[config.mk]
export PLATFORM = ihp-sg13g2
export DESIGN_NAME = tinyalu_param
export DESIGN_NICKNAME = d
export VERILOG_FILES = /design/src/rtl/tinyalu_pkg.sv /design/src/rtl/tinyalu_res_fifo.sv /design/src/rtl/tinyalu_param.sv
export SDC_FILE = /design/constraint.sdc
export NUM_CORES = 1
export LEC_CHECK = 0
export ABC_AREA = 1
export BUFFER_PORTS_ARGS = -buffer_cell sg13g2_buf_4
export CORE_MARGIN = 35
export CORE_UTILIZATION = 55
export DETAILED_ROUTE_END_ITERATION = 8
export PLACE_DENSITY = 0.74
export SETUP_SLACK_MARGIN = 0.4
export SLEW_MARGIN = 20
export SYNTH_ARGS = -nofsm -noshare
export SYNTH_HDL_FRONTEND = slang
export SYNTH_SLANG_ARGS = --single-unit
[constraint.sdc]
create_clock -name clk -period 3.9 [get_ports clk]
set_input_delay 0.78 -clock clk [delete_from_list [all_inputs] [get_ports clk]]
set_output_delay 0.78 -clock clk [all_outputs]
set_load 0.02 [all_outputs]
[src/rtl/tinyalu_pkg.sv]
// Shared opcode encodings and FSM state type for the parametrised tiny ALU.
package tinyalu_pkg;

  localparam logic [2:0] OP_NOP = 3'b000;
  localparam logic [2:0] OP_ADD = 3'b001;
  localparam logic [2:0] OP_AND = 3'b010;
  localparam logic [2:0] OP_XOR = 3'b011;
  localparam logic [2:0] OP_MUL = 3'b100;

  typedef enum logic {
    ST_IDLE,
    ST_MUL
  } state_t;

  // True for every opcode whose result is pushed in the accepting cycle.
  function automatic logic op_is_single(input logic [2:0] op);
    return (op != OP_NOP) && (op != OP_MUL);
  endfunction

endpackage

[src/rtl/tinyalu_res_fifo.sv]
// Generic synchronous FIFO holding ALU result entries; pointers wrap on DEPTH (power of 2).
module tinyalu_res_fifo #(
  parameter int WIDTH = 17,
  parameter int DEPTH = 4,
  localparam int AW = $clog2(DEPTH)
) (
  input  logic             clk,
  input  logic             rst_n,
  input  logic             push,
  input  logic [WIDTH-1:0] din,
  input  logic             pop,
  output logic [WIDTH-1:0] dout,
  output logic             full,
  output logic             empty,
  output logic [AW:0]      count
);

  logic [WIDTH-1:0] mem [DEPTH];
  logic [AW-1:0]    wr_ptr;
  logic [AW-1:0]    rd_ptr;
  logic             push_en;
  logic             pop_en;

  assign full    = (count == (AW+1)'(DEPTH));
  assign empty   = (count == '0);
  assign push_en = push & ~full;
  assign pop_en  = pop & ~empty;
  assign dout    = empty ? '0 : mem[rd_ptr];

  always_ff @(posedge clk or negedge rst_n) begin
    if (!rst_n) begin
      wr_ptr <= '0;
      rd_ptr <= '0;
      count  <= '0;
    end else begin
      if (push_en) wr_ptr <= wr_ptr + 1'b1;
      if (pop_en)  rd_ptr <= rd_ptr + 1'b1;
      case ({push_en, pop_en})
        2'b10:   count <= count + 1'b1;
        2'b01:   count <= count - 1'b1;
        default: count <= count;
      endcase
    end
  end

  always_ff @(posedge clk) begin
    if (push_en) mem[wr_ptr] <= din;
  end

endmodule

[src/rtl/tinyalu_param.sv]
// Parametrised tiny ALU: valid/ready operand port, multi-cycle multiply, result FIFO with
// illegal-opcode error flag and a legacy one-cycle done pulse per result.
module tinyalu_param
  import tinyalu_pkg::*;
#(
  parameter int DATA_W     = 8,
  parameter int MUL_LAT    = 3,
  parameter int FIFO_DEPTH = 4
) (
  input  logic                clk,
  input  logic                rst_n,
  input  logic                in_valid,
  output logic                in_ready,
  input  logic [DATA_W-1:0]   A,
  input  logic [DATA_W-1:0]   B,
  input  logic [2:0]          op,
  output logic                out_valid,
  input  logic                out_ready,
  output logic [2*DATA_W-1:0] result,
  output logic                err,
  output logic                done,
  output logic                busy
);

  localparam int RES_W = 2 * DATA_W;
  localparam int CNT_W = (MUL_LAT > 1) ? $clog2(MUL_LAT) : 1;
  localparam int FC_W  = $clog2(FIFO_DEPTH) + 1;

  typedef struct packed {
    logic             err;
    logic [RES_W-1:0] result;
  } res_entry_t;

  state_t           state;
  state_t           state_nxt;
  logic [CNT_W-1:0] cnt;
  logic [DATA_W-1:0] a_q;
  logic [DATA_W-1:0] b_q;
  logic             accept;
  logic             push;
  res_entry_t       alu_entry;
  res_entry_t       mul_entry;
  res_entry_t       fifo_din;
  res_entry_t       head;
  logic             fifo_full;
  logic             fifo_empty;
  logic [FC_W-1:0]  unused_fifo_count;

  // Handshakes are strict valid/ready: a transfer happens on a rising clk edge where both
  // valid and ready are high. in_ready never looks at out_ready, and is low during reset.
  assign in_ready  = rst_n & (state == ST_IDLE) & ~fifo_full;
  assign accept    = in_valid & in_ready;
  assign busy      = (state == ST_MUL);
  assign out_valid = ~fifo_empty;
  assign result    = head.result;
  assign err       = head.err;

  always_comb begin
    alu_entry = '0;
    case (op)
      OP_ADD:          alu_entry.result = RES_W'(A) + RES_W'(B);
      OP_AND:          alu_entry.result = RES_W'(A & B);
      OP_XOR:          alu_entry.result = RES_W'(A ^ B);
      OP_NOP, OP_MUL:  alu_entry.result = '0;
      default:         alu_entry.err    = 1'b1;
    endcase
  end

  assign mul_entry.err    = 1'b0;
  assign mul_entry.result = RES_W'(a_q) * RES_W'(b_q);

  always_comb begin
    state_nxt = state;
    push      = 1'b0;
    fifo_din  = alu_entry;
    case (state)
      ST_IDLE: begin
        if (accept) begin
          if (op == OP_MUL)        state_nxt = ST_MUL;
          else if (op_is_single(op)) push    = 1'b1;
        end
      end
      ST_MUL: begin
        fifo_din = mul_entry;
        if (cnt == '0) begin
          push      = 1'b1;
          state_nxt = ST_IDLE;
        end
      end
    endcase
  end

  always_ff @(posedge clk or negedge rst_n) begin
    if (!rst_n) begin
      state <= ST_IDLE;
      cnt   <= '0;
      a_q   <= '0;
      b_q   <= '0;
      done  <= 1'b0;
    end else begin
      state <= state_nxt;
      done  <= push;
      if (accept && (op == OP_MUL)) begin
        a_q <= A;
        b_q <= B;
        cnt <= CNT_W'(MUL_LAT - 1);
      end else if ((state == ST_MUL) && (cnt != '0)) begin
        cnt <= cnt - 1'b1;
      end
    end
  end

  tinyalu_res_fifo #(
    .WIDTH (RES_W + 1),
    .DEPTH (FIFO_DEPTH)
  ) u_res_fifo (
    .clk   (clk),
    .rst_n (rst_n),
    .push  (push),
    .din   (fifo_din),
    .pop   (out_ready),
    .dout  (head),
    .full  (fifo_full),
    .empty (fifo_empty),
    .count (unused_fifo_count)
  );

endmodule

==> results_dict.tcl, run 1 <==
set metrics [dict create \
    wire_per_inst_um 20.4 \
    synth_top_area_frac 0.359 \
    layout-drive-gt1-share 0.0837 \
    grt_max_degree 17 \
    port_buffers 43 \
    peakVddDrop_mv 15.5 \
    start_util 0.575 \
    r2r_slack_ps 1140 \
    hold_depth 1 \
    metal4_wirelength_um 612 \
    setup.worst_path.start "a_q[2]" \
    ys_seq_area_frac 0.359 \
    cts_tree "built" \
    timing.final.hold_violations 0 \
    die_w_um 224 \
    pre_cts_slack_ps 1170 \
    firstDrtPassIters 5 \
    status "complete, but fails checks" \
    cts_made_buffers 17 \
    num_vias 6510 \
    gp_congestion 0.498 \
    syn_area_um2 13000 \
    hpwl_mm 19.2 \
    yosys_warnings 1 \
    synth_commonest_cells "nand2_1 (188), a21oi_1 (117), inv_1 (110)" \
    n_antenna_cell 0 \
    slew_viol_final 0 \
    fin_crit_sh 0.707 \
    reg2reg_depth 23 \
    rr_endpoint "u_res_fifo.mem[3][14]" \
    max_cap_viol_count 0 \
    crit_end "u_res_fifo.mem[3][14]" \
    num_rows 39 \
    postCtsHoldBufs 0 \
    grt_pass1_wl_mm 38.5 \
    drt-metal2-wl_mm 12.7 \
    area_growth_pct 13.6 \
    grt_antenna_before_repair 0 \
    endpoint_kind "flip-flop" \
    root_buffer "buf_8" \
    cts-resized-gates 0 \
    drv_fanout 1 \
    finalSetupTns_ps 0 \
    yosysMostFrequentCell "nand2_1" \
    p_leak_nw 564 \
    layout.nets 1183 \
    worst_setup_path_start_kind "flip-flop" \
    dr.max_layer_used "Metal5" \
    finClkSkew_ps 8.27 \
    fmax_ghz 0.363 \
    die_h_um 224 \
    clkTransAtPathRegs_ps 30 \
    cts_max_level 4 \
    worst_pin_slew_ps 464 \
    rr_startpoint "a_q[2]" \
    synth_flop_cell "dfrbpq_1" \
    crit_required_ps 4080 \
    ioPinCount 44 \
    die_area_um2 50000 \
    tapCellCount 0 \
    gr-total-overflow 0 \
    netlist_top_cells_area "dfrbpq_1 (36%), nand2_1 (11%), a21oi_1 (8.2%)" \
    core_um2 22600 \
    finalSetupViolCount 0 \
    arrival_ps 2940 \
    violations "max-fanout violations" \
    track_usage 0.0626 \
    power.density_nw_per_um2 393 \
    postCtsSetupBuffers 0 \
    cts_num_sinks 95 \
    grt_pass1_vias 6474 \
    dr.first_iter.drc_count 331 \
    min_path_type "flip-flop to flip-flop" \
    ys_ff_latch 95 \
    fin_ws_ps 1140 \
    synth.distinct_cells 32 \
    cp_max_fo 8 \
    max-slew-margin-rel 0.815 \
    antenna_left 0 \
    clock_path_buffers 2 \
    netlist_instances 1017 \
    clk_latency_ps 300 \
    wl_mm 23.7 \
    drc 0 \
    post-route-min-period_ps 2760 \
    path_class "flip-flop to flip-flop" \
    viasPerCell 5.62 \
    synth_top_area_cell "dfrbpq_1" \
    wl_metal3_mm 10.3 \
    syn_area_per_cell_um2 12.8 \
    rsz0062_at_grt "no" \
]
cell type report:
| class | instances | area (µm²) |
|---|---|---|
| Fill cell | 1224 | 7840 |
| Multi-Input combinational cell | 763 | 7160 |
| Sequential cell | 95 | 4650 |
| Inverter | 112 | 613 |
| Tie cell | 68 | 494 |
| Clock inverter | 1 | 5.44 |
| Timing Repair Buffer | 103 | 1060 |
| Clock buffer | 17 | 749 |
logic make-up after synthesis:
kind of cell	after synthesis	share of synthesized area
simple gates	468	0.295
mux	18	0.0252
buf+inv	158	0.0889
compound gates	193	0.138
flops	95	0.359
xor+xnor	84	0.0940
other cells	1	0.000559
flip-flops by register name, summed over array words and instances, names as in the netlist:
register / flops
done: 1
cnt: 2
a_q: 8
b_q: 8
u_res_fifo.count: 3
u_res_fifo.mem: 68
u_res_fifo.rd_ptr: 2
u_res_fifo.wr_ptr: 2
busy: 1
layout by cell type (no fill, tap or decap):
cell and n:
buf_1 60, nand3_1 70, xor2_1 34, a22oi_1 5, nor3_1 4, dfrbpq_1 95, or2_1 2, buf_8 1
nand2_1 188, inv_1 111, nand2b_1 40, buf_16 16, a21o_1 5, and3_1 1, nand2b_2 1, nor2_1 95
mux2_1 18, nor2_2 2, tiehi 68, nand4_1 6, a21oi_1 117, nand3b_1 4, nand2_2 30, nor4_1 1
buf_4 43, o21ai_1 64, xnor2_1 50, and2_1 9, inv_2 2, nor2b_1 15, a21oi_2 2
worst min-delay path by stage:
stage                    startpoint                    to  slack, ps
2_1_floorplan  u_res_fifo.wr_ptr[0]  u_res_fifo.wr_ptr[0]        260
3_3_place_gp   u_res_fifo.wr_ptr[0]  u_res_fifo.wr_ptr[0]        270
3_5_place_dp   u_res_fifo.wr_ptr[0]  u_res_fifo.wr_ptr[0]        280
4_1_cts        u_res_fifo.wr_ptr[0]  u_res_fifo.wr_ptr[0]        280
5_1_grt        u_res_fifo.wr_ptr[0]  u_res_fifo.wr_ptr[0]        290
6_report       u_res_fifo.wr_ptr[0]  u_res_fifo.wr_ptr[0]        280
stage by stage:
stage | hold WS (ps) | cells | cell area (µm²) | util | power (mW)
CTS | 283 | 1159 | 14700 | 0.653 | 5.83
finish | 281 | 1159 | 14700 | 0.653 | 5.80
floorplan | 260 | 1084 | 13500 | - | 4.28
global placement | 271 | 1141 | 14000 | 0.619 | 4.84
global route | 291 | 1159 | 14700 | 0.653 | 6.22
detailed placement | 276 | 1141 | 14000 | 0.619 | 4.89
metal layers:
metal   global-route usage  up-vias
Metal1                   -     3534
Metal2               0.152     2851
Metal3               0.103      120
Metal4                   0        5
Metal5                   0        -
critical path, cell delays in order (launching register included):
cell      delay (ps)
dfrbpq_1         190
buf_1            220
nand2_2           90
xnor2_1          120
xnor2_1          180
xnor2_1          140
xnor2_1          130
xnor2_1          130
xor2_1           160
xnor2_1          170
xnor2_1          160
nand2_2           70
nand2_2           50
nand2_2           60
nand2_2           50
nand2_2           60
nand3_1           60
nand3_1           90
nand2_2           50
nand2_2           70
nand2_2           40
nand3_1          180
nand4_1           90
nand2_1           60
where the power goes:
| part | total [mW] | switching (mW) | internal [mW] |
|---|---|---|---|
| logic | 2.85 | 1.66 | 1.19 |
| clock network | 0.911 | 0.296 | 0.614 |
| registers | 2.04 | 0.152 | 1.88 |
| total | 5.80 | 2.11 | 3.69 |
Power figures use the tool's default switching activity.
==> inputs of run 2 (changes only) <==
Clock period 3.9 ns to 2.65 ns, I/O delays scaled along.
==> run 2 against run 1 <==
- the run ends with max-fanout violations, negative setup slack unresolved
- sequential power rose by 50%
- clock skew rose by 2.5 ps
- total power rose by 69%
- die area did not move
- critical endpoint is now u_res_fifo.mem[0][12]
- register-to-register slack got worse by 1200 ps
- combinational power rose by 86%
- count of clock-buffer cells in the layout rose by 14
- non-clock buffer count rose by 93
- via count rose by 8.6%
- maximum frequency rose by 1.9%
- first-iteration DRC count rose by 25%
==> results_dict.tcl, run 2 (synthesis results as in run 1) <==
set metrics [dict create \
    cts_max_level 4 \
    area_growth_pct 22.1 \
    fin_crit_sh 1.02 \
    p_leak_nw 513 \
    endpoint_kind "flip-flop" \
    die_w_um 224 \
    drv_fanout 1 \
    power.density_nw_per_um2 618 \
    pwr-share-clk 0.145 \
    grt_pass1_vias 6672 \
    largest_reg_flops 68 \
    die_area_um2 50000 \
    path_class "flip-flop to flip-flop" \
    num_rows 39 \
    whs_ps 289 \
    clock_path_buffers 2 \
    pwr-share-comb 0.542 \
    gp_congestion 0.500 \
    arrival_ps 2880 \
    cts_made_buffers 17 \
    clkTransAtPathRegs_ps 30 \
    firstDrtPassIters 4 \
    fin_ws_ps -56.8 \
    pre_cts_slack_ps 18.9 \
    layout.nets 1276 \
    reg_top3 "u_res_fifo.mem: 68 flops, a_q: 8 flops, b_q: 8 flops" \
    layout-drive-gt1-share 0.142 \
    fin_util 0.702 \
    max_cap_viol_count 0 \
    peakVddDrop_mv 41.7 \
    root_buffer "buf_8" \
    grt_antenna_before_repair 0 \
    p_int_mw 6.10 \
    cts_tree "built" \
    max-slew-margin-rel 0.819 \
    core_um2 22600 \
    start_util 0.575 \
    num_vias 7070 \
    port_buffers 43 \
    clk_latency_ps 300 \
    worst_setup_path_start_kind "flip-flop" \
    slowest_stage "dfrbpq_2" \
    cp_max_fo 6 \
    hpwl_mm 19.3 \
    crit_buf_inv 5 \
    gr-total-overflow 0 \
    mostFrequentLayoutCells "nand2_1 (163), buf_1 (147), inv_1 (111)" \
    fmax_ghz 0.369 \
    final_cells 1266 \
    antenna_left 0 \
    worst_pin_slew_ps 453 \
    drc 0 \
    dp.cells 1143 \
    status "complete, but fails checks" \
    post-route-min-period_ps 2710 \
    ioPinCount 44 \
    viasPerCell 5.58 \
    finalSetupViolCount 24 \
    rsz0062_at_grt "yes" \
    timing.final.hold_violations 0 \
    power_switching_share 0.377 \
    finClkSkew_ps 10.7 \
    track_usage 0.0660 \
    cpMostUsedCell "nand2_2" \
    pwr-share-seq 0.313 \
    slew_viol_final 0 \
    cts_num_sinks 95 \
    n_antenna_cell 0 \
    p_total_mw 9.80 \
    min_path_type "flip-flop to flip-flop" \
    crit_required_ps 2820 \
    dr.first_iter.drc_count 415 \
    cp_top_family "simple AND/OR/NAND/NOR gates" \
    grt_pass1_wl_mm 40.2 \
    metal4_wirelength_mm 1.18 \
    die_h_um 224 \
    wire_per_inst_um 20.9 \
    switchingPower_mw 3.70 \
    drt-metal2-wl_mm 14.6 \
    tapCellCount 0 \
    wl_mm 26.5 \
    grt_max_degree 17 \
    wl_metal3_mm 10.7 \
    violations "max-fanout violations, negative setup slack" \
    largest-register "u_res_fifo.mem" \
    final_common_cell "nand2_1" \
    critical-path-max-stage-delay_ps 230 \
]
-- run 2: timing repair --
item,in CTS,in global routing
setup endpoints to repair,32,36
setup buffers,48,43
pin swaps,25,45
hold buffers,0,0
resized for setup,30,42
-- run 2: path summary, 6_finish.rpt --
| path | start | to | slack (ps) | cells after the start |
|---|---|---|---|---|
| setup / recovery | a_q[0] | u_res_fifo.mem[0][12] | -60 | 31 |
| hold / removal | u_res_fifo.mem[0][15] | u_res_fifo.mem[0][15] | 290 | 2 |
| setup reg to reg | a_q[0] | u_res_fifo.mem[0][12] | -60 | 31 |
| hold reg to reg | u_res_fifo.mem[0][15] | u_res_fifo.mem[0][15] | 290 | 2 |
| max in group asynchronous | rst_n | a_q[4] | 1460 | 4 |
| min in group asynchronous | rst_n | u_res_fifo.count[2] | 410 | 1 |
-- run 2: area by class of cell --
class | count | area, µm²
flip-flops and latches | 95 | 4670
inverters | 112 | 617
fillers | 1141 | 6720
repair buffers | 196 | 1820
clock inverters | 1 | 5.44
multi-input cells | 763 | 7390
tie cells | 68 | 494
clock buffers | 31 | 851
-- run 2: metrics by stage --
stage                     setup TNS [ps]  cell area, µm²
final                               -768           15800
after global placement                 0           14000
after floorplan                        0           13500
after CTS                              0           15300
after global routing               -8100           15800
after detailed placement               0           14000
-- run 2: worst register-to-register path, delay by kind of cell, from the launching register on --
kind            cells  stage delay (ps)
compound gates      3              160
buf+inv             5              410
flops               1              230
simple gates       23             1800
-- run 2: power groups by stage --
stage	Sequential, mW	Combinational, mW	Clock [mW]
after global placement	3.06	4.05	0
after global routing	3.12	5.84	1.50
after CTS	3.06	4.74	1.44
after floorplan	2.93	3.37	0
final	3.07	5.31	1.42
after detailed placement	3.07	4.15	0
-- run 2: layer usage --
metal,part of all wire,vias up,track usage
Metal5,0.0011,-,0
Metal1,-,3741,-
Metal2,0.55,3124,0.167
Metal4,0.044,2,0
Metal3,0.40,203,0.104
==> inputs of run 3 (changes only) <==
Settings changed: BUFFER_PORTS_ARGS -buffer_cell sg13g2_buf_4 to -buffer_cell sg13g2_buf_2, HOLD_SLACK_MARGIN set to 0.02.
==> run 3 against run 2 <==
- the flow still finishes with violations (max-fanout violations, negative setup slack)
- maximum frequency increased by 2.0%
- highest routed layer unchanged
- via count decreased by 0.20%
- total power fell by 2.0%
- worst hold slack got worse by 8.6 ps
- critical path depth is 1 higher
- routed wire length down 1.9%
- flip-flop and latch count unchanged
- combinational power fell by 4%
- count of clock-buffer cells in the layout unchanged
- first-iteration DRC count decreased by 17%
==> results_dict.tcl, run 3 (synthesis results as in run 1) <==
set metrics [dict create \
    switchingPower_mw 3.63 \
    cts_made_buffers 17 \
    clock_path_buffers 2 \
    endpoint_kind "flip-flop" \
    max_cap_viol_count 0 \
    violations "max-fanout violations, negative setup slack" \
    root_buffer "buf_8" \
    num_vias 7056 \
    final_common_cell "nand2_1" \
    cp_max_fo 6 \
    gp_congestion 0.499 \
    timing.final.hold_violations 0 \
    grt_antenna_before_repair 0 \
    clk_latency_ps 300 \
    pwr-share-clk 0.148 \
    max-slew-margin-rel 0.807 \
    worst_pin_slew_ps 484 \
    num_rows 39 \
    pwr-share-seq 0.320 \
    worst_setup_path_start_kind "flip-flop" \
    min_path_type "flip-flop to flip-flop" \
    gr-total-overflow 0 \
    grt_max_degree 17 \
    cts_max_level 4 \
    power_switching_share 0.379 \
    status "complete, but fails checks" \
    power.density_nw_per_um2 617 \
    hold_depth 1 \
    firstDrtPassIters 4 \
    cts_tree "built" \
    track_usage 0.0656 \
    pwr-share-comb 0.532 \
    start_util 0.575 \
    crit_required_ps 2820 \
    dr.first_iter.drc_count 343 \
    final_cells 1262 \
    die_w_um 224 \
    finClkSkew_ps 7.84 \
    slew_viol_final 0 \
    pre_cts_slack_ps 35.1 \
    ioPinCount 44 \
    fmax_ghz 0.377 \
    layout-drive-gt1-share 0.138 \
    core_um2 22600 \
    peakVddDrop_mv 22.0 \
    grt_pass1_vias 6706 \
    grt_pass1_wl_mm 40.1 \
    stdcell_area_um2 15600 \
    n_antenna_cell 0 \
    finalSetupTns_ps -12.0 \
    area_growth_pct 20.0 \
    rsz0062_at_grt "yes" \
    path_class "flip-flop to flip-flop" \
    viasPerCell 5.59 \
    wl_mm 26.0 \
    tapCellCount 0 \
    cts_num_sinks 95 \
    fin_crit_sh 1.00 \
    antenna_left 0 \
    die_area_um2 50000 \
    arrival_ps 2830 \
    p_int_mw 5.97 \
    die_h_um 224 \
    critical-path-max-stage-delay_ps 230 \
    reg2reg_depth 32 \
    drv_fanout 1 \
    reg_top3 "u_res_fifo.mem: 68 flops, a_q: 8 flops, b_q: 8 flops" \
    wire_per_inst_um 20.6 \
    finalSetupViolCount 5 \
    postCtsHoldBufs 0 \
    p_leak_nw 528 \
    dp.cells 1143 \
    port_buffers 43 \
    clkTransAtPathRegs_ps 30 \
    drc 0 \
    largest-register "u_res_fifo.mem" \
    post-route-min-period_ps 2650 \
    fillers 1137 \
    hpwl_mm 19.0 \
    whs_ps 280 \
    placed_area_um2 13800 \
    fin_ws_ps -4.23 \
    layout.nets 1272 \
    mostFrequentLayoutCells "nand2_1 (170), buf_1 (148), inv_1 (110)" \
    largest_reg_flops 68 \
    slowest_stage "dfrbpq_2" \
    cpMostUsedCell "nand2_2" \
]
run 3: cell count changes in the layout (fill, tap and decap cells not counted), moves of 2 or more:
cell	delta
a21oi_2	+9
nor2_1	+3
inv_2	+2
buf_2	+38
buf_4	-42
a21oi_1	-9
nand2_2	-7
nand2_1	+7
nor2_2	-3
run 3: metrics by stage:
step           power (mW)   util
2_1_floorplan        6.30      -
3_3_place_gp         6.99  0.611
3_5_place_dp         7.07  0.611
4_1_cts              9.02  0.674
5_1_grt              10.2  0.690
6_report             9.60  0.690
run 3: area by class of cell:
| type | instances | area (µm²) | share of cell area |
|---|---|---|---|
| multi-input cells | 763 | 7400 | 0.475 |
| flip-flops and latches | 95 | 4670 | 0.300 |
| repair buffers | 192 | 1530 | 0.0986 |
| clock buffers | 31 | 851 | 0.0546 |
| inverters | 112 | 615 | 0.0395 |
| tie cells | 68 | 494 | 0.0317 |
| clock inverters | 1 | 5.44 | 0.000350 |
run 3: what timing repair did:
item,CTS,global route
setup buffers,59,28
pin swaps,31,32
resized for setup,35,32
setup endpoints to repair,33,43
run 3: power groups by stage:
stage	Combinational, mW	Clock, mW	Sequential, mW
after global placement	3.92	0	3.07
after CTS	4.50	1.45	3.07
after detailed placement	4.00	0	3.08
after global routing	5.62	1.50	3.12
final	5.11	1.42	3.07
after floorplan	3.37	0	2.93
run 3: per-layer routing:
metal,vias to the layer above,track usage,share of wire,wire [µm]
Metal5,-,0,0.00092,24
Metal4,4,0.000846,0.047,1210
Metal3,231,0.105,0.42,10800
Metal2,3091,0.162,0.54,14000
Metal1,3730,-,-,-
run 3: critical path: cells and delay by family, from the launching register on:
kind / cells / cell delay [ps]
flip-flops: 1 / 230
AO/OA/AOI/OAI: 2 / 150
buffers and inverters: 10 / 760
AND/OR/NAND/NOR: 20 / 1400
run 3: path summary, 6_finish.rpt:
kind                                      start               endpoint  slack [ps]
hold reg to reg            u_res_fifo.wr_ptr[0]   u_res_fifo.wr_ptr[0]         280
max in group asynchronous                 rst_n                 b_q[5]        1480
min in group asynchronous                 rst_n   u_res_fifo.rd_ptr[0]         470
setup / recovery                         a_q[1]  u_res_fifo.mem[2][12]          -4
setup reg to reg                         a_q[1]  u_res_fifo.mem[2][12]          -4
hold / removal             u_res_fifo.wr_ptr[0]   u_res_fifo.wr_ptr[0]         280
